[src/rtl/bram_port_arbiter.sv]
// Two-port arbiter in front of a single-port BRAM. Port 0 is the core and
// port 1 is the loader. The arbiter picks one request per cycle and drives
// the BRAM. It tags each accepted read with its owner and returns
// bram_dout to that owner RD_LAT cycles later.
module bram_port_arbiter #(
   parameter int unsigned ADDR_W = 20,
   parameter int unsigned DATA_W = 32,
   parameter int unsigned RD_LAT = 1,
   parameter bit          RR_EN  = 1'b1
) (
   input  logic              clk,
   input  logic              rstn,
   input  logic              m0_req,
   input  logic              m0_we,
   input  logic [31:0]       m0_addr,
   input  logic [DATA_W-1:0] m0_wdata,
   output logic              m0_gnt,
   output logic              m0_rvalid,
   output logic [DATA_W-1:0] m0_rdata,
   input  logic              m1_req,
   input  logic              m1_we,
   input  logic [31:0]       m1_addr,
   input  logic [DATA_W-1:0] m1_wdata,
   output logic              m1_gnt,
   output logic              m1_rvalid,
   output logic [DATA_W-1:0] m1_rdata,
   output logic              bram_we,
   output logic [ADDR_W-1:0] bram_addr,
   output logic [DATA_W-1:0] bram_din,
   input  logic [DATA_W-1:0] bram_dout
);

   logic              last_gnt;   // 0 = port 0 won last, 1 = port 1 won last
   logic              g0, g1;
   logic              rd_acc;
   logic [ADDR_W-1:0] addr_q;
   logic [DATA_W-1:0] din_q;
   logic [RD_LAT-1:0] tag_v;
   logic [RD_LAT-1:0] tag_o;     // owner of each in-flight read, 1 = port 1

   // Byte-offset and out-of-range address bits are dropped on purpose, which wraps accesses within the BRAM.
   logic unused_addr_bits;
   assign unused_addr_bits = ^{m0_addr[31:ADDR_W+2], m0_addr[1:0],
                               m1_addr[31:ADDR_W+2], m1_addr[1:0]};

   // Grant logic: a sole requester wins. On a tie, round-robin uses last_gnt, otherwise port 0 wins. Nothing is granted during reset.
   always_comb begin
      g0 = 1'b0;
      g1 = 1'b0;
      if (rstn) begin
         if (m0_req && m1_req) begin
            if (RR_EN && !last_gnt) g1 = 1'b1;
            else                    g0 = 1'b1;
         end else begin
            g0 = m0_req;
            g1 = m1_req;
         end
      end
   end

   // BRAM port drive: the granted port passes through. With no grant, addr and din hold their last value and we stays low.
   always_comb begin
      bram_addr = addr_q;
      bram_din  = din_q;
      bram_we   = 1'b0;
      rd_acc    = 1'b0;
      if (g1) begin
         bram_addr = m1_addr[ADDR_W+1:2];
         bram_din  = m1_wdata;
         bram_we   = m1_we;
         rd_acc    = ~m1_we;
      end else if (g0) begin
         bram_addr = m0_addr[ADDR_W+1:2];
         bram_din  = m0_wdata;
         bram_we   = m0_we;
         rd_acc    = ~m0_we;
      end
   end

   assign m0_gnt    = g0;
   assign m1_gnt    = g1;
   assign m0_rvalid = tag_v[RD_LAT-1] & ~tag_o[RD_LAT-1];
   assign m1_rvalid = tag_v[RD_LAT-1] &  tag_o[RD_LAT-1];
   assign m0_rdata  = bram_dout;
   assign m1_rdata  = bram_dout;

   // State: held BRAM address/data, round-robin history and the read tag pipeline.
   always_ff @(posedge clk or negedge rstn) begin
      if (!rstn) begin
         addr_q   <= '0;
         din_q    <= '0;
         last_gnt <= 1'b1;
         tag_v    <= '0;
         tag_o    <= '0;
      end else begin
         addr_q   <= bram_addr;
         din_q    <= bram_din;
         if (g0 || g1) last_gnt <= g1;
         tag_v[0] <= rd_acc;
         tag_o[0] <= g1;
         for (int unsigned i = 1; i < RD_LAT; i++) begin
            tag_v[i] <= tag_v[i-1];
            tag_o[i] <= tag_o[i-1];
         end
      end
   end

endmodule

[config.mk]
export PLATFORM = ihp-sg13g2
export DESIGN_NAME = bram_port_arbiter
export DESIGN_NICKNAME = d
export VERILOG_FILES = /design/src/rtl/bram_port_arbiter.sv
export SDC_FILE = /design/constraint.sdc
export NUM_CORES = 1
export LEC_CHECK = 0
export BUFFER_PORTS_ARGS = -buffer_cell sg13g2_buf_4
export CAP_MARGIN = 15
export CORE_ASPECT_RATIO = 0.9
export CORE_MARGIN = 25
export CORE_UTILIZATION = 44
export DETAILED_ROUTE_END_ITERATION = 16
export GPL_TIMING_DRIVEN = 0
export HOLD_SLACK_MARGIN = 0.15
export PLACE_DENSITY = 0.93
export SYNTH_ARGS = -nofsm -noshare
export SYNTH_HDL_FRONTEND = slang
export SYNTH_SLANG_ARGS = --single-unit
[constraint.sdc]
create_clock -name clk -period 1.67 [get_ports clk]
set_input_delay 0.2505 -clock clk [delete_from_list [all_inputs] [get_ports clk]]
set_output_delay 0.2505 -clock clk [all_outputs]
set_load 0.01 [all_outputs]
==> flow_summary.ini, run 1 <==
[run_status]
status = finished clean

[worst_setup_path]
start_kind = input pin
crit_path_cell_trace = buf_4 -> buf_16 -> nand2_2 -> a21oi_2 -> buf_8 -> buf_16 -> buf_16 -> buf_8 -> mux2_1 -> mux2_1 -> buf_4
endpoint_kind = primary output
worst-path-buf-inv = 7
path_max_fanout = 8
critPathArrivalTime_ps = 1320
cp_common_cell = buf_16
ff2ff_path_depth = 8
r2r_slack_ps = 520
crit_cells = 11
crit_slowest_cell = mux2_1
critical_path_class = in -> out
required_ps = 1420
crit_family = buffers and inverters
cpPeakStageDelay_ps = 160

[clock_network]
tritoncts = done
hold_buffers = 0
cts_buffer_depth = 2
cts_buffers = 9
cts_sinks = 55
clk_pin_slew_ps = 50
clk_latency_ps = 240
ctsRootBufferMaster = buf_4
htree_levels = 3

[sta]
fin_worst_skew_ps = 4.37
slew_viol_final = 0
hold_viol = 0
min_period_over_period = 0.941
drv_fanout = 0
tightest_slew_ps = 235
finalSetupViolCount = 0
post-route-min-period_ps = 1570
whs_ps = 193
max_freq_ghz = 0.637
slew_headroom = 0.906
rsz0062_at_grt = no

[die]
taps = 0
start_util = 0.463
die_x_um = 168
die_area_um2 = 26400
rows = 27
io_pins = 287
dieHeight_um = 157
core-area_um2 = 12000

[flow_run]
drv_cap = 0

[power_and_ir_drop]
power_density_nw_per_um2 = 422
p_leak_nw = 281
irDropWorstVdd_uv = 7080

[detailed_routing]
drt_iter0_drc = 89
drc_errors = 0
via_per_inst = 5.04
first_pass_iters = 4
avgRoutedWirePerCell_um = 37.8
wirelength_mm = 19.4
vias = 2588
antenna_left = 0

[global_route]
antenna_found_initial = 0
grt.total_usage = 0.0995
grt_pass1_vias = 2980
grt_pass1_wl_mm = 27.2
grt_max_degree = 9
grt_overflow_total = 0

[synthesis]
yosysTopAreaCell = dfrbpq_1
synth_area_leaders = dfrbpq_1 (49%), mux2_1 (34%), buf_1 (8.4%)
synth_area_um2 = 5550
avgSynthCellArea_um2 = 22.3
ys_seq_area_frac = 0.485
ys_types = 16
syn_inst = 249
synth_top_area_share = 0.485
ys_ff_latch = 55
synth_warnings = 1
synth_nets = 415

[layout]
nNetsFinal = 681
syn_to_final_growth_pct = 69.2
n_antenna_cell = 0
drive_gt1_frac = 0.516
final_util = 0.783

[placement]
place.gp.congestion = 0.651
hpwl_mm = 17.5
numPortBuffers = 230

[hold_path]
hold_class = in -> reg
hold_depth = 3
[kinds of logic after synthesis]
group                  Yosys count  share of synthesized area
AOI/OAI and AO/OA                5                     0.0101
muxes                          104                      0.340
DFF                             55                      0.485
and+or+nand+nor                  6                    0.00947
buffers and inverters           79                      0.156
[flip-flops by register name, summed over array words and instances, names as in the netlist]
| signal | count |
|---|---|
| addr_q | 20 |
| din_q | 32 |
| last_gnt | 1 |
| tag_o | 1 |
| tag_v | 1 |
[per-stage QoR]
step	setup WS (ps)	cells	power [W]	area, um2	TNS, ps
floorplan	557	249	0.00276	5550	0
global placement	-10.2	479	0.00343	8890	-125
detailed placement	-845	500	0.00349	9040	-59470
CTS	2.14	509	0.00398	9310	0
global route	1.56	514	0.00414	9400	0
finish	99.2	514	0.00397	9400	0
[worst register-to-register path: stages, from the launching register on]
cell and delay [ps]:
dfrbpq_1 230, inv_1 50, a21oi_1 70, buf_4 120, buf_8 100, buf_8 80, buf_4 120, mux2_1 180
buf_1 90
[final cells by class]
type / count / area [um2]
repair buffers: 255 / 3710
flip-flops and latches: 55 / 2690
fillers: 435 / 2600
multi-input cells: 115 / 2000
plain buffers: 76 / 847
clock buffers: 9 / 131
inverters: 3 / 16.3
clock inverters: 1 / 5.44
[final timing paths]
path | start | end
worst max register to register | last_gnt$_DFFE_PN1P_ | din_q[2]$_DFF_PN0_
worst min-delay path | m0_req | last_gnt$_DFFE_PN1P_
worst min register to register | last_gnt$_DFFE_PN1P_ | last_gnt$_DFFE_PN1P_
worst max-delay path | rstn | bram_din[0]
min in group asynchronous | rstn | din_q[8]$_DFF_PN0_
max in group asynchronous | rstn | addr_q[15]$_DFF_PN0_
[synthesized netlist by cell type]
library cell,number
a21o_1,1
a21oi_1,1
a21oi_2,1
a22oi_1,1
mux2_1,104
buf_8,6
o21ai_1,1
buf_4,1
nand2_2,1
nand2_1,2
buf_16,5
buf_1,64
nor2b_1,2
inv_1,3
dfrbpq_1,55
and2_1,1
[placed cells by master (no fill, tap or decap)]
cell type  synthesis  layout
buf_4              1     244
mux2_1           104     104
buf_1             64      77
dfrbpq_1          55      55
buf_8              6      11
buf_16             5       7
inv_1              3       4
nor2b_1            2       2
nand2_1            2       2
and2_1             1       1
a21o_1             1       1
a22oi_1            1       1
o21ai_1            1       1
a21oi_1            1       1
nand2_2            1       1
a21oi_2            1       1
buf_2              0       1
[power breakdown]
part	switching (W)	internal (W)	total, W
Clock	0.000274	0.000201	0.000475
Combinational	0.000471	0.000856	0.00133
Sequential	0.0000500	0.00212	0.00217
[metal layers]
metal | global-route usage | share of wire | vias to the layer above | wire length, um
Metal1 | - | - | 1376 | -
Metal2 | 0.222 | 0.47 | 1195 | 9240
Metal3 | 0.180 | 0.52 | 15 | 10100
Metal4 | 0 | 0.0022 | 2 | 43
Metal5 | 0 | 0.0011 | - | 22
[repair_timing]
action | in CTS | in global routing
setup buffers | 0 | 5
setup endpoints to repair | 98 | 40
cloned | 0 | 0
gates resized for setup | 27 | 5
pin swaps | 0 | 0
Power figures use the tool's default switching activity.
==> inputs of run 2 (changes only) <==
--- a/config.mk
+++ b/config.mk
@@ -13,6 +13,7 @@
 export DETAILED_ROUTE_END_ITERATION = 16
 export GPL_TIMING_DRIVEN = 0
 export HOLD_SLACK_MARGIN = 0.15
+export MAX_ROUTING_LAYER = Metal4
 export PLACE_DENSITY = 0.93
 export SYNTH_ARGS = -nofsm -noshare
 export SYNTH_HDL_FRONTEND = slang
==> run 2 against run 1 <==
Net effect:
- core utilization increased by 0.076 points
- critical endpoint is now bram_din[29]
- total power grew 0.11%
- worst hold slack improved by 3.6 ps
- design area hardly changed
- critical path type unchanged
- die area did not move
- global-route usage grew 3.9 points
- combinational power barely moved
- routed wire length about the same
- final cell count did not move
- sequential power is essentially flat
==> flow_summary.ini, run 2 (synthesis results as in run 1) <==
[die]
start_util = 0.463
taps = 0
die_area_um2 = 26400
io_pins = 287
core-area_um2 = 12000
rows = 27
dieHeight_um = 157
die_x_um = 168

[run_status]
status = finished clean

[detailed_routing]
first_pass_iters = 4
vias = 2593
via_per_inst = 5.04
wirelength_mm = 19.4
avgRoutedWirePerCell_um = 37.8
antenna_left = 0
drt_iter0_drc = 114
drc_errors = 0

[sta]
tightest_slew_ps = 233
tns_ps = 0
drv_fanout = 0
fin_worst_skew_ps = 5.00
whs_ps = 196
fin_ws_ps = 92.5
min_period_over_period = 0.945
rsz0062_at_grt = no
hold_viol = 0
slew_viol_final = 0
post-route-min-period_ps = 1580
finalSetupViolCount = 0
slew_headroom = 0.907
max_freq_ghz = 0.634

[layout]
largest-register = din_q
nNetsFinal = 681
n_antenna_cell = 0
syn_to_final_growth_pct = 69.4
mostFrequentLayoutCells = buf_4 (243), mux2_1 (104), buf_1 (77)
top_regs = din_q (32), addr_q (20)
largest_reg_flops = 32
final_util = 0.784
layout_commonest_cell = buf_4
drive_gt1_frac = 0.516
nFillCells = 436

[placement]
hpwl_mm = 17.5
place.gp.congestion = 0.822
numPortBuffers = 230
pre_cts_ws_ps = -845

[worst_setup_path]
start_kind = input pin
path_max_fanout = 8
critPathArrivalTime_ps = 1330
cpPeakStageDelay_ps = 230
crit_slowest_cell = mux2_1
endpoint_kind = primary output
required_ps = 1420
cp_common_cell = buf_4
critical_path_class = in -> out
crit_path_cell_trace = buf_4 -> buf_16 -> nand2_1 -> a21oi_1 -> buf_4 -> buf_8 -> buf_1 -> mux2_1 -> buf_4

[clock_network]
clk_latency_ps = 240
htree_levels = 3
tritoncts = done
clk_pin_slew_ps = 50
cts_sinks = 55
ctsRootBufferMaster = buf_4
cts_buffers = 9
cts_buffer_depth = 2

[global_route]
antenna_found_initial = 0
grt_pass1_wl_mm = 27.3
grt_pass1_vias = 2985
grt_max_degree = 9
grt.total_usage = 0.139
grt_overflow_total = 0

[power_and_ir_drop]
irDropWorstVdd_uv = 7090
p_leak_nw = 280
power_density_nw_per_um2 = 422

[flow_run]
drv_cap = 0

[hold_path]
hold_class = in -> reg
==> run 2: changes by cell type in the layout (fill, tap and decap cells not counted) <==
cell / before / now
buf_4: 244 / 243
buf_8: 11 / 12
==> run 2: worst paths after layout <==
check | slack [ps] | cells past startpoint | from | end
worst max-delay path | 90 | 9 | rstn | bram_din[29]
worst min-delay path | 200 | 3 | m0_req | last_gnt$_DFFE_PN1P_
worst max register to register | 530 | 8 | last_gnt$_DFFE_PN1P_ | addr_q[13]$_DFF_PN0_
worst min register to register | 340 | 1 | last_gnt$_DFFE_PN1P_ | last_gnt$_DFFE_PN1P_
max in group asynchronous | 720 | 4 | rstn | addr_q[15]$_DFF_PN0_
min in group asynchronous | 240 | 1 | rstn | din_q[8]$_DFF_PN0_
==> run 2: metrics by stage <==
stage / std cells / instance area, um2 / power, W
final: 514 / 9410 / 0.00397
after global routing: 514 / 9410 / 0.00414
after CTS: 509 / 9310 / 0.00398
after detailed placement: 500 / 9040 / 0.00349
after global placement: 479 / 8890 / 0.00343
after floorplan: 249 / 5550 / 0.00276
==> run 2: worst max-delay path: cells and delay by family <==
kind	cells	cell delay, ps
mux	1	230
simple gates	1	70
compound gates	1	80
buf+inv	6	700
==> run 2: power breakdown <==
part / switching, W / total (W) / internal (W)
Sequential: 0.0000500 / 0.00217 / 0.00212
Combinational: 0.000472 / 0.00133 / 0.000858
Clock: 0.000276 / 0.000477 / 0.000201
==> run 2: repair_timing <==
item | 4_1_cts | 5_1_grt
hold buffers | 0 | 0
gates cloned | 0 | 0
endpoints found under the setup margin | 98 | 40
setup buffers | 0 | 5
resized for setup | 27 | 6
==> run 2: layout make-up <==
cell class | count | area (um2) | area share
repair buffers | 255 | 3720 | 0.395
flip-flops and latches | 55 | 2690 | 0.286
multi-input cells | 115 | 2000 | 0.212
plain buffers | 76 | 847 | 0.0901
clock buffers | 9 | 131 | 0.0139
inverters | 3 | 16.3 | 0.00174
clock inverters | 1 | 5.44 | 0.000579
==> run 2: layer usage <==
layer / routed length, um / global-route usage / part of all wire
Metal5: 0 / - / 0
Metal3: 10100 / 0.180 / 0.52
Metal4: 134 / 0 / 0.0069
Metal2: 9200 / 0.223 / 0.47
